This design was run with a modified .lib file in place of the original IHP SG13G2 PDK's. Gate delays, capacitances and power were changed (see the excerpt below), so these are not the results of the original IHP SG13G2. The PDK's .lef, .gds and wire RC files are unchanged.

## src/rtl/wmst_out_fm_burst.sv

```systemverilog
// wmst_out_fm_burst: packs 32-bit store-FIFO words into byte-enabled single-beat Avalon-MM writes
// and pulses store_trans_done once per row transfer.
module wmst_out_fm_burst #(
    parameter int CW  = 16,
    parameter int DW  = 32,
    parameter int XAW = 32,
    parameter int XDW = 128
) (
    input  logic             clk,
    input  logic             rst,
    input  logic             store_trans_start,
    input  logic [XAW-1:0]   param_waddr,
    input  logic [CW-1:0]    param_iolen,
    output logic             store_trans_done,
    input  logic             store_fifo_empty,
    input  logic [DW-1:0]    store_fifo_rdata,
    output logic             store_fifo_rd,
    output logic [XAW-1:0]   avm_address,
    output logic             avm_write,
    output logic [XDW-1:0]   avm_writedata,
    output logic [XDW/8-1:0] avm_byteenable,
    input  logic             avm_waitrequest
);
    localparam int LANES = XDW / DW;
    localparam int LW    = $clog2(LANES);
    localparam int WB    = $clog2(DW / 8);
    localparam int BEAT  = XDW / 8;

    typedef enum logic [1:0] {IDLE, FILL, WRITE, DONE} state_t;

    state_t        state, state_nx;
    logic [LW-1:0] lane;
    logic [CW-1:0] remaining;

    // A beat closes when the top lane is filled or the last word of the row is popped.
    always_comb begin
        state_nx         = state;
        store_fifo_rd    = 1'b0;
        avm_write        = 1'b0;
        store_trans_done = 1'b0;
        case (state)
            IDLE: if (store_trans_start) state_nx = (param_iolen == '0) ? DONE : FILL;
            FILL: begin
                store_fifo_rd = !store_fifo_empty;
                if (!store_fifo_empty && (lane == LW'(LANES - 1) || remaining == CW'(1)))
                    state_nx = WRITE;
            end
            WRITE: begin
                avm_write = 1'b1;
                if (!avm_waitrequest) state_nx = (remaining != '0) ? FILL : DONE;
            end
            DONE: begin
                store_trans_done = 1'b1;
                state_nx         = IDLE;
            end
        endcase
    end

    always_ff @(posedge clk or posedge rst) begin
        if (rst) begin
            state          <= IDLE;
            lane           <= '0;
            remaining      <= '0;
            avm_address    <= '0;
            avm_writedata  <= '0;
            avm_byteenable <= '0;
        end else begin
            state <= state_nx;
            if (state == IDLE && store_trans_start) begin
                avm_address    <= param_waddr & ~XAW'(BEAT - 1);
                lane           <= param_waddr[WB +: LW];
                remaining      <= param_iolen;
                avm_byteenable <= '0;
            end
            if (store_fifo_rd) begin
                avm_writedata[DW*lane +: DW]          <= store_fifo_rdata;
                avm_byteenable[(DW/8)*lane +: DW/8]   <= '1;
                lane                                  <= lane + 1'b1;
                remaining                             <= remaining - 1'b1;
            end
            if (avm_write && !avm_waitrequest) begin
                avm_address    <= avm_address + XAW'(BEAT);
                lane           <= '0;
                avm_byteenable <= '0;
            end
        end
    end
endmodule
```

## config.mk

```make
export PLATFORM = ihp-sg13g2
export DESIGN_NAME = wmst_out_fm_burst
export DESIGN_NICKNAME = d
export VERILOG_FILES = /design/src/rtl/wmst_out_fm_burst.sv
export SDC_FILE = /design/constraint.sdc
export NUM_CORES = 1
export LEC_CHECK = 0
export BUFFER_PORTS_ARGS = -buffer_cell sg13g2_buf_2
export CELL_PAD_IN_SITES_DETAIL_PLACEMENT = 1
export CELL_PAD_IN_SITES_GLOBAL_PLACEMENT = 1
export CORE_MARGIN = 20
export CORE_UTILIZATION = 43
export CTS_CLUSTER_DIAMETER = 60
export DETAILED_ROUTE_END_ITERATION = 10
export GPL_TIMING_DRIVEN = 1
export LIB_FILES = /design/modified/sg13g2_stdcell_typ_1p20V_25C.lib
export PLACE_DENSITY_LB_ADDON = 0.1
export SETUP_SLACK_MARGIN = 0.1
export SYNTH_ARGS = -nofsm -noshare
export SYNTH_HDL_FRONTEND = slang
export SYNTH_SLANG_ARGS = --single-unit
```

## constraint.sdc

```tcl
create_clock -name clk -period 4.4 [get_ports clk]
set_input_delay 0.88 -clock clk [delete_from_list [all_inputs] [get_ports clk]]
set_output_delay 0.88 -clock clk [all_outputs]
set_load 0.01 [all_outputs]
```

## ihp-sg13g2_excerpts/config.mk

```make
# Some lines of ihp-sg13g2/config.mk
# A value set with ?= is a default, which the design's own settings replace.
export DONT_USE_CELLS += \
sg13g2_lgcp_1 \
sg13g2_sighold \
sg13g2_slgcp_1 \
sg13g2_dfrbp_2
export IO_PLACER_V ?= Metal2
export IO_PLACER_H ?= Metal3
export MIN_ROUTING_LAYER    ?= Metal2
export MAX_ROUTING_LAYER    ?= Metal5
```

## ihp-sg13g2_excerpts/tech.lef

```lef
# Some lines of ihp-sg13g2/lef/sg13g2_tech.lef
LAYER Metal2
  TYPE ROUTING ;
  DIRECTION VERTICAL ;
  PITCH 0.48 ;
  WIDTH 0.20 ;
END Metal2
LAYER Metal3
  TYPE ROUTING ;
  DIRECTION HORIZONTAL ;
  PITCH 0.42 ;
  WIDTH 0.20 ;
END Metal3
LAYER Metal4
  TYPE ROUTING ;
  DIRECTION VERTICAL ;
  PITCH 0.48 ;
  WIDTH 0.20 ;
END Metal4
LAYER Metal5
  TYPE ROUTING ;
  DIRECTION HORIZONTAL ;
  PITCH 0.42 ;
  WIDTH 0.20 ;
END Metal5
# Some lines of ihp-sg13g2/lef/sg13g2_stdcell.lef
SITE CoreSite
  CLASS CORE ;
  SIZE 0.48 BY 3.78 ;
END CoreSite
```

## ihp-sg13g2_excerpts/setRC.tcl

```tcl
# Some lines of ihp-sg13g2/setRC.tcl
# Resistance in kohm and capacitance in pF, per um of wire. Final timing uses extracted values instead.
set_layer_rc -layer Metal2 -resistance 2.53519E-03 -capacitance 1.69121E-04
set_layer_rc -layer Metal3 -resistance 1.54329E-03 -capacitance 1.82832E-04
set_layer_rc -layer Metal4 -resistance 6.31424E-04 -capacitance 1.66454E-04
set_layer_rc -layer Metal5 -resistance 6.84051E-04 -capacitance 8.57431E-05
set_wire_rc -signal -resistance 2.07259E-03 -capacitance 1.73072E-04
set_wire_rc -clock -resistance 2.48603E-03 -capacitance 1.44812E-04
```

## ihp-sg13g2_excerpts/modified/cells.lib

```liberty
/* Modified .lib (not the original IHP SG13G2 values) */
/* An excerpt, not the whole library; the values are the modified ones that the flow read. Cells:
   for some kinds of gate, the type with the most instances after synthesis of the first run. It
   also covers part of the worst setup path after layout of the first run. Delay tables are given
   for some arcs of that path, cut to the rows and columns near its slews and loads. The other
   tables are samples, cut to their first index points. Other cells, attributes and tables are
   omitted. */
/* /design/modified/sg13g2_stdcell_typ_1p20V_25C.lib (modified) */
library (sg13g2_stdcell_typ_1p20V_25C) {
  delay_model : table_lookup;
  capacitive_load_unit (1,pf);
  leakage_power_unit : "1pW";
  time_unit : "1ns";
  voltage_unit : "1V";
  nom_voltage : 1.2;
  power_lut_template (POWER_7x7ds1) {
    variable_1 : input_transition_time;
    variable_2 : total_output_net_capacitance;
  }
  lu_table_template (TIMING_DELAY_7x7ds1) {
    variable_1 : input_net_transition;
    variable_2 : total_output_net_capacitance;
  }
  power_lut_template (passive_POWER_7x1ds1) {
    variable_1 : input_transition_time;
  }
  cell (sg13g2_a221oi_1) {
    area : 14.5152;
    cell_leakage_power : 129.442;
    pin (Y) {
      direction : "output";
      function : "!((A1*A2)+(B1*B2)+C1)";
      max_capacitance : 0.3;
      timing () {
        related_pin : "A1";
        timing_sense : negative_unate;
        timing_type : combinational;
        cell_rise (TIMING_DELAY_7x7ds1) {
          index_1 ("0.0186, 0.0966, 0.174");
          index_2 ("0.001, 0.0234");
          values ( \
            "0.085432, 0.24588", \
            "0.10811, 0.27024", \
            "0.123849, 0.288602" \
          );
        }
      }
    }
    pin (A1) {
      direction : "input";
      capacitance : 0.00252157;
    }
    pin (A2) {
      direction : "input";
      capacitance : 0.0025521;
    }
    pin (B1) {
      direction : "input";
      capacitance : 0.00248585;
    }
    pin (B2) {
      direction : "input";
      capacitance : 0.0025675;
    }
    pin (C1) {
      direction : "input";
      capacitance : 0.00242752;
    }
  }
  cell (sg13g2_and2_1) {
    area : 9.072;
    cell_leakage_power : 66.0528;
    pin (X) {
      direction : "output";
      function : "(A*B)";
      max_capacitance : 0.3;
      timing () {
        related_pin : "A";
        timing_sense : positive_unate;
        timing_type : combinational;
        cell_rise (TIMING_DELAY_7x7ds1) {
          index_1 ("0.0186, 0.0966");
          index_2 ("0.001, 0.0234");
          values ( \
            "0.0470712, 0.0959082", \
            "0.0699259, 0.119454" \
          );
        }
      }
    }
    pin (A) {
      direction : "input";
      capacitance : 0.00272054;
    }
    pin (B) {
      direction : "input";
      capacitance : 0.00271365;
    }
  }
  cell (sg13g2_buf_1) {
    area : 7.2576;
    cell_leakage_power : 80.5314;
    pin (X) {
      direction : "output";
      function : "A";
      max_capacitance : 0.3;
      timing () {
        related_pin : "A";
        timing_sense : positive_unate;
        timing_type : combinational;
        cell_rise (TIMING_DELAY_7x7ds1) {
          index_1 ("0.0186, 0.0966");
          index_2 ("0.039, 0.0648, 0.108");
          values ( \
            "0.127113, 0.184655, 0.280775", \
            "0.1543, 0.211752, 0.308019" \
          );
        }
      }
    }
    pin (A) {
      direction : "input";
      capacitance : 0.00224076;
    }
  }
  cell (sg13g2_buf_2) {
    area : 9.072;
    pin (X) {
      direction : "output";
      function : "A";
      max_capacitance : 0.6;
      timing () {
        related_pin : "A";
        timing_sense : positive_unate;
        timing_type : combinational;
        cell_rise (TIMING_DELAY_7x7ds1) {
          index_1 ("0.0966, 0.174");
          index_2 ("0.001, 0.0468");
          values ( \
            "0.0748067, 0.131778", \
            "0.0941864, 0.152343" \
          );
        }
        cell_fall (TIMING_DELAY_7x7ds1) {
          index_1 ("0.0186, 0.0966, 0.174");
          index_2 ("0.001, 0.0468, 0.078");
          values ( \
            "0.0488382, 0.0980544, 0.126165", \
            "0.077863, 0.128119, 0.156298", \
            "0.0969456, 0.148726, 0.177026" \
          );
        }
      }
    }
    pin (A) {
      direction : "input";
      capacitance : 0.00259307;
    }
  }
  cell (sg13g2_dfrbpq_1) {
    area : 48.9888;
    cell_leakage_power : 265.468;
    pin (Q) {
      direction : "output";
      function : "IQ";
      max_capacitance : 0.3;
      timing () {
        related_pin : "CLK";
        timing_sense : non_unate;
        timing_type : rising_edge;
        cell_rise (TIMING_DELAY_7x7ds1) {
          index_1 ("0.0186, 0.0966, 0.174");
          index_2 ("0.001, 0.0234");
          values ( \
            "0.186011, 0.263652", \
            "0.230721, 0.309045", \
            "0.261267, 0.339448" \
          );
        }
      }
    }
    pin (CLK) {
      direction : "input";
      capacitance : 0.00213265;
      internal_power () {
        rise_power (passive_POWER_7x1ds1) {
          index_1 ("0.0186, 0.0966");
          values ( \
            "0.00762229, 0.00735574" \
          );
        }
      }
    }
    pin (D) {
      direction : "input";
      capacitance : 0.00109311;
    }
    pin (RESET_B) {
      direction : "input";
      capacitance : 0.00391673;
    }
    ff (IQ,IQN) {
      clear : "RESET_B'";
      clocked_on : "CLK";
      next_state : "D";
    }
  }
  cell (sg13g2_inv_1) {
    area : 5.4432;
    cell_leakage_power : 42.8422;
    pin (Y) {
      direction : "output";
      function : "!(A)";
      max_capacitance : 0.3;
      timing () {
        related_pin : "A";
        timing_sense : negative_unate;
        timing_type : combinational;
        cell_rise (TIMING_DELAY_7x7ds1) {
          index_1 ("0.174, 0.3294");
          index_2 ("0.001, 0.0234");
          values ( \
            "0.0445134, 0.144927", \
            "0.055305, 0.191778" \
          );
        }
      }
    }
    pin (A) {
      direction : "input";
      capacitance : 0.0026954;
    }
  }
  cell (sg13g2_mux2_1) {
    area : 18.144;
    cell_leakage_power : 125.633;
    pin (X) {
      direction : "output";
      function : "(!S*A0)+(S*A1)";
      max_capacitance : 0.3;
      timing () {
        related_pin : "A0";
        timing_sense : positive_unate;
        timing_type : combinational;
        cell_rise (TIMING_DELAY_7x7ds1) {
          index_1 ("0.0186, 0.0966");
          index_2 ("0.001, 0.0234");
          values ( \
            "0.080873, 0.153164", \
            "0.117227, 0.189858" \
          );
        }
      }
      internal_power () {
        related_pin : "S";
        rise_power (POWER_7x7ds1) {
          index_1 ("0.0186, 0.0966");
          index_2 ("0.001, 0.0234, 0.039");
          values ( \
            "0.00934907, 0.00974109, 0.00976942", \
            "0.00925499, 0.00962713, 0.00968728" \
          );
        }
      }
    }
    pin (A0) {
      direction : "input";
      capacitance : 0.00230786;
    }
    pin (A1) {
      direction : "input";
      capacitance : 0.00239423;
    }
    pin (S) {
      direction : "input";
      capacitance : 0.00419176;
    }
  }
  cell (sg13g2_nand2b_1) {
    area : 9.072;
    pin (Y) {
      direction : "output";
      function : "!(!A_N*B)";
      max_capacitance : 0.3;
      timing () {
        related_pin : "A_N";
        timing_sense : positive_unate;
        timing_type : combinational;
        cell_fall (TIMING_DELAY_7x7ds1) {
          index_1 ("0.0186, 0.0966");
          index_2 ("0.001, 0.0234, 0.039");
          values ( \
            "0.0689153, 0.174555, 0.245042", \
            "0.104344, 0.210636, 0.281292" \
          );
        }
      }
    }
    pin (A_N) {
      direction : "input";
      capacitance : 0.00183859;
    }
    pin (B) {
      direction : "input";
      capacitance : 0.0024808;
    }
  }
  cell (sg13g2_nand3_1) {
    area : 9.072;
    cell_leakage_power : 61.9012;
    pin (Y) {
      direction : "output";
      function : "!(A*B*C)";
      max_capacitance : 0.3;
    }
    pin (A) {
      direction : "input";
      capacitance : 0.00236141;
    }
    pin (B) {
      direction : "input";
      capacitance : 0.00246778;
    }
    pin (C) {
      direction : "input";
      capacitance : 0.00244292;
    }
  }
  cell (sg13g2_nor2_1) {
    area : 7.2576;
    cell_leakage_power : 87.0697;
    pin (Y) {
      direction : "output";
      function : "!(A+B)";
      max_capacitance : 0.3;
      timing () {
        related_pin : "A";
        timing_sense : negative_unate;
        timing_type : combinational;
        cell_rise (TIMING_DELAY_7x7ds1) {
          index_1 ("0.0186, 0.0966");
          index_2 ("0.001, 0.0234, 0.039");
          values ( \
            "0.0465622, 0.191938, 0.291593", \
            "0.0728278, 0.226484, 0.326474" \
          );
        }
      }
      internal_power () {
        related_pin : "B";
        rise_power (POWER_7x7ds1) {
          index_1 ("0.0186, 0.0966, 0.174");
          index_2 ("0.001, 0.0234");
          values ( \
            "0.00208262, 0.00247215", \
            "0.00200484, 0.002236", \
            "0.00214851, 0.00221537" \
          );
        }
      }
    }
    pin (A) {
      direction : "input";
      capacitance : 0.00282783;
    }
    pin (B) {
      direction : "input";
      capacitance : 0.00271473;
    }
  }
  cell (sg13g2_o21ai_1) {
    area : 9.072;
    cell_leakage_power : 87.3816;
    pin (Y) {
      direction : "output";
      function : "!((A1+A2)*B1)";
      max_capacitance : 0.3;
      timing () {
        related_pin : "A1";
        timing_sense : negative_unate;
        timing_type : combinational;
        cell_rise (TIMING_DELAY_7x7ds1) {
          index_1 ("0.0186, 0.0966");
          index_2 ("0.001, 0.0234, 0.039");
          values ( \
            "0.0775361, 0.259407, 0.383941", \
            "0.110604, 0.296997, 0.42186" \
          );
        }
      }
    }
    pin (A1) {
      direction : "input";
      capacitance : 0.00360756;
    }
    pin (A2) {
      direction : "input";
      capacitance : 0.00357444;
    }
    pin (B1) {
      direction : "input";
      capacitance : 0.0034343;
    }
  }
  cell (sg13g2_or4_1) {
    area : 14.5152;
    cell_leakage_power : 90.5996;
    pin (X) {
      direction : "output";
      function : "(A+B+C+D)";
      max_capacitance : 0.3;
      timing () {
        related_pin : "A";
        timing_sense : positive_unate;
        timing_type : combinational;
        cell_rise (TIMING_DELAY_7x7ds1) {
          index_1 ("0.0186, 0.0966, 0.174");
          index_2 ("0.001, 0.0234, 0.039");
          values ( \
            "0.0452585, 0.091918, 0.121522", \
            "0.0741221, 0.120679, 0.150293", \
            "0.0940673, 0.141452, 0.170958" \
          );
        }
      }
    }
    pin (A) {
      direction : "input";
      capacitance : 0.00207028;
    }
    pin (B) {
      direction : "input";
      capacitance : 0.00199772;
    }
    pin (C) {
      direction : "input";
      capacitance : 0.00197151;
    }
    pin (D) {
      direction : "input";
      capacitance : 0.00190583;
    }
  }
  cell (sg13g2_tielo) {
    area : 7.2576;
    cell_leakage_power : 54.9556;
    pin (L_LO) {
      direction : "output";
      function : "0";
    }
  }
  cell (sg13g2_xnor2_1) {
    area : 14.5152;
    cell_leakage_power : 128.546;
    pin (Y) {
      direction : "output";
      function : "!(A^B)";
      max_capacitance : 0.3;
      timing () {
        related_pin : "A";
        timing_sense : non_unate;
        timing_type : combinational;
        cell_rise (TIMING_DELAY_7x7ds1) {
          index_1 ("0.0186, 0.0966, 0.174");
          index_2 ("0.001, 0.0234, 0.039");
          values ( \
            "0.0592917, 0.203192, 0.301218", \
            "0.0893122, 0.238255, 0.336678", \
            "0.107961, 0.26854, 0.367813" \
          );
        }
      }
    }
    pin (A) {
      direction : "input";
      capacitance : 0.00640884;
    }
    pin (B) {
      direction : "input";
      capacitance : 0.00580067;
    }
  }
}
```

Results with the modified .lib:
# Cells and area after synthesis of the first run, for the excerpt's cell types
# synth_cells_by_type
lib_cell,n,area_um2
dfrbpq_1,192,9405.8
mux2_1,128,2322.4
nor2_1,44,319.3
inv_1,33,179.6
buf_1,27,196.0
nand3_1,23,208.7
a221oi_1,21,304.8
o21ai_1,21,190.5
buf_2,19,172.4
and2_1,13,117.9
nand2b_1,8,72.6
or4_1,4,58.1
xnor2_1,4,58.1
tielo,1,7.3
other types (18),146,1531.0
total,684,15144.5

# Cell delays on the worst setup path of the routed design of the first run
# With extracted wires. A load is pins plus wire; the timer also models wire resistance, so a delay can differ from the table's value at that load.
# layout_path_start
path_kind,in2out
port_arrival_ns,0.8800
# layout_path_arcs
lib_cell,pins,edges,wire_delay_in_ns,input_slew_ns,load_cap_pF,arc_delay_ns,t_out_ns
buf_2,A to X,fall to fall,0.0001,0.0001,0.0169,0.0588,0.9388
nand2b_1,A_N to Y,fall to fall,0.0003,0.0298,0.0347,0.2305,1.1697
inv_1,A to Y,fall to rise,0.0002,0.2283,0.0096,0.0918,1.2617
buf_1,A to X,rise to rise,0.0001,0.0739,0.0455,0.1603,1.4221
buf_2,A to X,rise to rise,0.0012,0.1522,0.0140,0.1050,1.5282
# layout_capture
arrival_time_ns,1.5285
t_required_ns,3.5200
setup_slack_ns,1.9915

Results with the modified .lib:
==> run metrics, run 1 <==
status=finished with violations; failing checks=max-fanout violations; DP Worst Slack=1.79 ns; IO Count=between 200 and 300; vias in the first global route=just over 7000; CTS buffer count=49; Slew @ Worst Pin=0.542 ns; max-cap violations=0; total negative slack=0 ns; power after layout=5.83 mW; CTS resizes=0; Cell Pwr Density=between 300 and 400 nW/um^2; area growth from synthesis to layout=26.5%; RSZ-0062 raised after global routing=false; top cells by area, synth=dfrbpq_1, mux2_1, nor2_1; DIE AREA=51800 um^2; most frequent cell after synthesis=dfrbpq_1; fin area=~19000 um^2; Die H=~230 um; clock sinks=192; CP max FO=8; Hold Buf Count CTS=0; most frequent cells after synthesis=dfrbpq_1, mux2_1, nor2_1; Post-CTS Setup Inserts=0; clk_skew=0.0160 ns; initial antenna violation count=0; Placer Congestion=0.589; post-synth top area cell=dfrbpq_1; effective utilization at floorplan=0.446; fin cells=1021; register bit total from synthesis=roughly 190; via count=6465; max-fanout violation count=1; Detailed Place HPWL=about 30 mm; WP data required=3.52 ns; via density per instance=6.33; crit end category=output port; synthesized area per cell=22.1 um^2; DR WL/cell=between 30 and 40 um; Final Hold Vio Count=0; first-pass GRT wire length=55.8 mm; DP Area=roughly 18000 um^2; clock tree buffer depth=3; part of the cycle the worst path needs=0.547; CP Cell Sequence=buf_2 > nand2b_1 > inv_1 > buf_1 > buf_2; crit-path max cell delay=0.23 ns; setup ws final=1.99 ns; leading register cell type out of synthesis=dfrbpq_1; GRT overflow=0; Rows=48; Pins Over Slew Limit=0; top cell type's share of synthesized area=0.621; initial DRC count=279; nets=1108; Clock Latency Late Sink=0.29 ns; sequential share of the synthesized area=0.621; CTS tree=built; Worst Hold Class=reg2reg; cell area after synthesis=15100 um^2; largest net degree at the start of global routing=17; f_max=just over 400 MHz; Worst-path clk slew=approximately 0.020 ns; Final Critical Period=2.41 ns; fraction of layout cells with a size suffix above 1=0.306; Final setup viols=0; Setup CP Type=in2out; placed insts=972; WP data arrival=1.53 ns; R2R Setup Slk=2.34 ns; peak supply drop=approximately 5100 uV; Root Buffer=buf_8; Netlist cell types=32; GRT Total Usage=0.0946; H-Tree Depth=5; Detailed Route WL=37.4 mm; Yosys warnings=1; antenna-violating nets left=0; most frequent CP cell=buf_2; Detailed Routing Iterations Pass 1=4; Horiz. Die Dim=228 um; well tap count=0; Mapped Cells=684; fillers=2051; slowest cell on the critical path=nand2b_1; Setup crit start kind=primary input; leakage=850 nW; Port Buffers=257; Residual DRC=0; Slew Limit Headroom=0.784; # diodes=0; core area=34000 um^2
metrics by stage:
stage | hold slack, ns | util
after floorplan | 0.294 | -
after global placement | 0.311 | 0.520
after detailed placement | 0.317 | 0.520
after CTS | 0.327 | 0.564
after global routing | 0.336 | 0.564
final | 0.325 | 0.564
final timing paths:
kind	from	end	cells after the start
setup reg to reg	state[0]	avm_writedata[65]	8
max in group asynchronous	rst	avm_writedata[66]	8
hold reg to reg	avm_byteenable[11]	avm_byteenable[11]	1
min in group asynchronous	rst	avm_writedata[84]	2
hold / removal	avm_byteenable[11]	avm_byteenable[11]	1
setup / recovery	store_fifo_empty	store_fifo_rd	5
metal layers:
metal	wire, um	GRT usage	vias up
Metal1	-	-	3256
Metal2	20000	0.235	3145
Metal3	17100	0.152	64
Metal4	396	0	0
Metal5	0	0	-
cell families after synthesis:
logic type | synth area share
flip-flops | 0.621
multiplexers | 0.153
AO/OA/AOI/OAI | 0.0668
other | 0.000479
AND/OR/NAND/NOR | 0.117
buffers and inverters | 0.0371
XOR/XNOR | 0.00383
worst max-delay path: cells and delay by family:
family	cells	cell delay (ns)
buf+inv	4	0.41
simple gates	1	0.23
cell usage in the layout (no fill, tap or decap):
cell	instances
inv_1	33
dfrbpq_1	192
nor2_1	44
nor2b_2	1
nor3_2	1
a21oi_1	21
and3_1	10
a21o_1	18
nand3_1	23
a221oi_1	21
o21ai_1	21
nand2b_1	8
buf_8	33
a22oi_1	9
xnor2_1	4
nor4_2	2
mux2_1	128
and4_1	7
or3_1	2
nand2b_2	1
buf_1	75
or2_1	3
nand2_1	23
nand4_1	11
buf_2	257
nand2_2	1
nor4_1	9
buf_16	16
tielo	4
or4_1	4
nor2b_1	8
nor3_1	18
and2_1	13
where the power goes:
group / switching (mW) / total, mW / internal [mW]
logic: 0.836 / 1.70 / 0.861
clock network: 0.482 / 1.34 / 0.860
registers: 0.379 / 2.79 / 2.42
total: 1.70 / 5.83 / 4.14
state kept, by name (all words and copies together), names as in the netlist:
name / flops
avm_address: 28
avm_byteenable: 16
avm_writedata: 128
lane: 2
remaining: 16
state: 2
cell type report:
cell class              instances  area [um^2]  share of cell area
flip-flops and latches        192         9410               0.491
multi-input cells             411         5170               0.270
repair buffers                332         2880               0.150
clock buffers                  49         1500              0.0785
inverters                      33          180             0.00937
tie cells                       4         29.0             0.00151
No activity file was read; power rests on OpenSTA's default activity.
==> run 2: changes to the inputs <==
--- a/config.mk
+++ b/config.mk
@@ -9,7 +9,7 @@
 export CELL_PAD_IN_SITES_DETAIL_PLACEMENT = 1
 export CELL_PAD_IN_SITES_GLOBAL_PLACEMENT = 1
 export CORE_MARGIN = 20
-export CORE_UTILIZATION = 43
+export CORE_UTILIZATION = 39
 export CTS_CLUSTER_DIAMETER = 60
 export DETAILED_ROUTE_END_ITERATION = 10
 export GPL_TIMING_DRIVEN = 1
==> constraint.sdc (replaced) <==
create_clock -name clk -period 2 [get_ports clk]
set_input_delay 0.4 -clock clk [delete_from_list [all_inputs] [get_ports clk]]
set_output_delay 0.4 -clock clk [all_outputs]
set_load 0.01 [all_outputs]
Results with the modified .lib:
==> run 2 against run 1 <==
  * The run still ends with max-fanout violations unresolved
  * Sequential share of layout area is 0.23 points lower
  * Clock power is 120% higher
  * Routed wire length is 3.8% higher
  * Non-clock buffer count is 6 higher
  * Sequential power is 120% higher
  * Global-route usage is 0.44 points lower
  * Die area is 8.4% higher
  * Critical path depth stayed put
  * Worst setup slack worse by 1.5 ns
  * First-iteration DRC count is 9.3% higher
  * Combinational power is 120% higher
  * Critical path type is now reg2out
  * Largest cell class unchanged
==> run metrics, run 2 (synthesized netlist as in run 1, its figures left out) <==
Final Hold Vio Count=0; GRT overflow=0; Root Buffer=buf_8; nets=1114; Top delay family on crit path=buffers and inverters; area growth from synthesis to layout=27.1%; largest net degree at the start of global routing=17; biggest regs=avm_writedata: 128 flops, avm_address: 28 flops; crit end category=output port; CTS resizes=0; CTS tree=built; # diodes=0; clock sinks=192; switching power total=3.79 mW; initial DRC count=305; well tap count=0; status=finished with violations; Reg area=9410 um^2; Worst-path clk slew=0.02 ns; CP Buf/Inv Count=3; internal power=9.11 mW; Crit path depth=5; GRT Total Usage=0.0902; crit-path max cell delay=0.26 ns; leakage=roughly 1100 nW; Final Critical Period=1.54 ns; most common cell after layout, fill and taps aside=buf_2; part of the cycle the worst path needs=0.768; Rows=51; clk_skew=0.0202 ns; combinational group share of total power=0.290; clock tree buffer depth=3; via count=6577; hold depth=3; IO Count=264; Detailed Route WL=between 30 and 40 mm; Die H=237 um; max-fanout violation count=1; CP Cell Sequence=nor2b_1 > nand2b_1 > inv_1 > buf_1 > buf_2; effective utilization at floorplan=0.399; peak supply drop=9130 uV; Cell Pwr Density=670 nW/um^2; Hold Buf Count CTS=0; f_max=651 MHz; setup ws final=0.465 ns; Horiz. Die Dim=between 200 and 250 um; DR WL/cell=37.8 um; core area=37900 um^2; Pins Over Slew Limit=0; WP data arrival=1.14 ns; CP max FO=8; slowest cell on the critical path=dfrbpq_1; largest register by flop count=avm_writedata; fraction of layout cells with a size suffix above 1=0.313; Setup CP Type=reg2out; max FFs per register=128; Detailed Place HPWL=30.9 mm; Port Buffers=between 200 and 300; antenna-violating nets left=0; first-pass GRT wire length=57.6 mm; Clock Latency Late Sink=0.29 ns; via density per instance=6.40; DIE AREA=56200 um^2; fillers=2369; initial antenna violation count=0; Final setup viols=0; Worst Hold Class=in2reg; Residual DRC=0; WP data required=between 1.5 and 2 ns; RSZ-0062 raised after global routing=false; Placer Congestion=0.561; Detailed Routing Iterations Pass 1=5; Sequential Power Share=0.479; H-Tree Depth=5; DP Worst Slack=0.392 ns; failing checks=max-fanout violations; Post-CTS Setup Inserts=0; max-cap violations=0; share of total power in the clock network=0.231; CTS buffer count=49; Slew Limit Headroom=0.866; area of the multi-input gates=5170 um^2; vias in the first global route=7248; Setup crit start kind=flip-flop; total negative slack=0 ns; FF-to-FF path depth=8; Slew @ Worst Pin=0.335 ns; Sw Ratio=0.294; commonest non-fill, non-tap cells in the layout=buf_2, dfrbpq_1, mux2_1, buf_1, nor2_1
==> run 2: routing by layer <==
layer | vias up | wire (um) | global-route usage
Metal1 | 3273 | - | -
Metal2 | 3226 | 20800 | 0.222
Metal3 | 78 | 17500 | 0.145
Metal4 | 0 | 597 | 0.00148
Metal5 | - | 0 | 0
==> run 2: path summary, 6_finish.rpt <==
path / end / startpoint / slack, ns
min in group asynchronous: avm_address[4] / rst / 0.52
max: store_fifo_rd / state[0] / 0.46
min reg2reg: avm_byteenable[1] / avm_byteenable[1] / 0.33
max in group asynchronous: avm_writedata[73] / rst / 1.06
max reg2reg: avm_writedata[83] / state[0] / 0.47
min: avm_address[22] / param_waddr[22] / 0.27
==> run 2: per-stage QoR <==
stage                     utilization  power, mW  cell area [um^2]  cells  hold slack (ns)
after global placement          0.468       9.83             17700    978            0.315
after CTS                       0.507       13.0             19300   1027            0.263
after floorplan                     -       7.94             15200    687            0.294
final                           0.507       12.9             19300   1027            0.268
after global routing            0.507       13.7             19300   1027            0.208
after detailed placement        0.468       9.98             17700    978            0.321
==> run 2: worst reg2reg max path: stages (launching register included) <==
cell and delay (ns):
dfrbpq_1 0.26, nor2b_1 0.17, nand2b_1 0.10, inv_1 0.07, nand2b_2 0.09, nor2_1 0.08
buf_1 0.19, buf_1 0.22, mux2_1 0.22
==> run 2: final cells by class <==
class,count,share of cell area
multi-input cells,411,0.268
repair buffers,338,0.154
flip-flops and latches,192,0.489
tie cells,4,0.00151
inverters,33,0.00942
clock buffers,49,0.0781
==> run 2: power by group through the flow <==
stage / registers [mW] / clock network, mW / logic (mW)
2_1_floorplan: 6.20 / 0 / 1.74
3_3_place_gp: 6.15 / 0 / 3.68
3_5_place_dp: 6.20 / 0 / 3.78
4_1_cts: 6.20 / 3.03 / 3.81
5_1_grt: 6.36 / 3.19 / 4.10
6_report: 6.18 / 2.98 / 3.74
==> run 3: changes to the inputs <==
--- a/config.mk
+++ b/config.mk
@@ -5,11 +5,12 @@
 export SDC_FILE = /design/constraint.sdc
 export NUM_CORES = 1
 export LEC_CHECK = 0
+export ABC_AREA = 1
 export BUFFER_PORTS_ARGS = -buffer_cell sg13g2_buf_2
 export CELL_PAD_IN_SITES_DETAIL_PLACEMENT = 1
 export CELL_PAD_IN_SITES_GLOBAL_PLACEMENT = 1
 export CORE_MARGIN = 20
-export CORE_UTILIZATION = 39
+export CORE_UTILIZATION = 41
 export CTS_CLUSTER_DIAMETER = 60
 export DETAILED_ROUTE_END_ITERATION = 10
 export GPL_TIMING_DRIVEN = 1
==> constraint.sdc (replaced) <==
create_clock -name clk -period 1.5 [get_ports clk]
set_input_delay 0.3 -clock clk [delete_from_list [all_inputs] [get_ports clk]]
set_output_delay 0.3 -clock clk [all_outputs]
set_load 0.01 [all_outputs]
Results with the modified .lib:
==> run 3 against run 2 <==
  * The run ends with max-fanout violations, negative setup slack unresolved
  * Sequential cell count unchanged
  * Die area is 3.3% lower
  * Worst setup slack got worse by 0.50 ns
  * Synthesized cell count rose by 32%
  * Critical path depth grew 14
  * Clock skew down 0.016 ns
  * Count of clock-buffer cells in the layout increased by 3
  * Critical path type is now reg2reg
  * Critical endpoint is now avm_address[12]
  * Largest power group unchanged
==> run metrics, run 3 <==
top cell type's share of synthesized area=0.615; Slew @ Worst Pin=0.241 ns; post-synth top area cell=dfrbpq_1; Detailed Route WL=40.3 mm; Mapped Cells=902; initial antenna violation count=0; via density per instance=between 5 and 6; Placer Congestion=around 0.57; Detailed Routing Iterations Pass 1=4; Die H=233 um; most frequent cells after synthesis=dfrbpq_1, a21oi_1, nor2_1; CP max FO=3; GRT Total Usage=0.0967; antenna-violating nets left=0; max FFs per register=128; Final Hold Vio Count=0; leakage=882 nW; Detailed Place HPWL=approximately 32 mm; Hold Buf Count CTS=0; Pins Over Slew Limit=0; placed insts=1240; core area=36500 um^2; top cells by area, synth=dfrbpq_1, a21oi_1, nor2_1; leading register cell type out of synthesis=dfrbpq_1; clk_skew=~0.0046 ns; RSZ-0062 raised after global routing=true; Worst-path clk slew=0.02 ns; Clock Latency Late Sink=0.28 ns; well tap count=0; Yosys warnings=1; Cell Pwr Density=859 nW/um^2; cell area after synthesis=about 15000 um^2; fin cells=around 1300; Port Buffers=257; fillers=2439; part of the cycle the worst path needs=1.02; area growth from synthesis to layout=33.9%; f_max=651 MHz; Worst Hold Class=in2reg; status=finished with violations; first-pass GRT wire length=between 60 and 70 mm; Setup CP Type=reg2reg; WP data required=1.65 ns; setup ws final=-0.0372 ns; initial DRC count=271; fraction of layout cells with a size suffix above 1=0.300; max-fanout violation count=1; commonest non-fill, non-tap cells in the layout=buf_2, dfrbpq_1, a21oi_1, nor2_1, buf_1; DP Area=18400 um^2; synthesized area per cell=approximately 17 um^2; crit end category=flip-flop; effective utilization at floorplan=0.419; most frequent cell after synthesis=dfrbpq_1; most common cell after layout, fill and taps aside=buf_2; sequential share of the synthesized area=0.615; Setup crit start kind=flip-flop; Residual DRC=0; area of the multi-input gates=around 5000 um^2; worst hold-check slack=between 0.15 and 0.2 ns; IO Count=between 200 and 300; nets=1430; DIE AREA=around 54000 um^2; via count=7607; CTS tree=built; vias in the first global route=8292; WP data arrival=roughly 1.7 ns; Final Critical Period=1.54 ns; Final setup viols=1; clock sinks=192; Rows=50; Root Buffer=buf_8; total negative slack=-0.0372 ns; CTS buffer count=roughly 50; fin area=20500 um^2; max-cap violations=0; GRT overflow=0; H-Tree Depth=5; # diodes=0; Slew Limit Headroom=0.904; largest net degree at the start of global routing=17; Netlist cell types=31; Reg area=9420 um^2; peak supply drop=17200 uV; failing checks=max-fanout violations, negative setup slack; largest register by flop count=avm_writedata; register bit total from synthesis=approximately 190; clock tree buffer depth=3; DR WL/cell=30.0 um; Horiz. Die Dim=233 um; biggest regs=avm_writedata: 128 flops, avm_address: 28 flops
run 3: changes by cell type in the layout (fill, tap and decap cells not counted), sizes merged, moves of 36 or more:
cell   delta
a21oi   +166
mux2    -128
nor2    +117
buf     +111
inv      +70
nand2    +36
run 3: worst max-delay path: stages (launching register included):
cell,delay (ns)
dfrbpq_2,0.23
nand2_2,0.05
or4_1,0.12
or4_1,0.12
buf_1,0.06
buf_1,0.05
buf_1,0.05
buf_1,0.05
buf_1,0.05
buf_1,0.05
buf_1,0.05
buf_1,0.05
buf_1,0.05
buf_1,0.06
buf_1,0.05
buf_1,0.06
nand2_1,0.04
a21oi_1,0.06
nor3_2,0.07
a21o_1,0.06
run 3: final cells by class:
class / instances / area share
Sequential cell: 192 / 0.460
Tie cell: 4 / 0.00142
Timing Repair Buffer: 446 / 0.191
Inverter: 103 / 0.0288
Multi-Input combinational cell: 549 / 0.244
Clock buffer: 52 / 0.0745
run 3: stage by stage:
step	setup slack (ns)	util	power, mW
floorplan	0.00189	-	10.5
CTS	0.0807	0.550	17.6
global placement	0.0600	0.504	13.3
detailed placement	0.0459	0.504	13.5
global route	-0.122	0.561	18.8
finish	-0.0372	0.561	17.6
run 3: cells by family after synthesis:
family | Yosys count | synth area share
AOI/OAI and AO/OA | 255 | 0.160
and+or+nand+nor | 291 | 0.156
other | 1 | 0.000475
buffers and inverters | 160 | 0.0660
DFF | 192 | 0.615
xor gates and xnor gates | 3 | 0.00285
run 3: routing by layer:
| metal | vias to the layer above | track usage | routed length (um) |
|---|---|---|---|
| Metal1 | 3996 | - | - |
| Metal2 | 3537 | 0.239 | 21800 |
| Metal3 | 74 | 0.156 | 18000 |
| Metal4 | 0 | 0 | 544 |
| Metal5 | - | 0 | 0 |
run 3: what timing repair did:
item	4_1_cts	5_1_grt
setup buffers	21	33
pin swaps	3	19
endpoints found under the setup margin	14	83
gates resized for setup	6	49
run 3: final timing paths:
path | startpoint | endpoint | slack [ns] | depth (start not counted)
max | avm_address[4] | avm_address[12] | -0.04 | 19
min | param_waddr[10] | avm_address[10] | 0.18 | 3
max reg2reg | avm_address[4] | avm_address[12] | -0.04 | 19
min reg2reg | remaining[3] | remaining[3] | 0.31 | 2
max in group asynchronous | rst | avm_writedata[88] | 0.82 | 5
min in group asynchronous | rst | avm_writedata[32] | 0.34 | 3
run 3: power by group:
group	switching, mW	internal (mW)
logic	3.13	2.37
clock network	1.44	2.54
registers	0.968	7.14
total	5.54	12.0
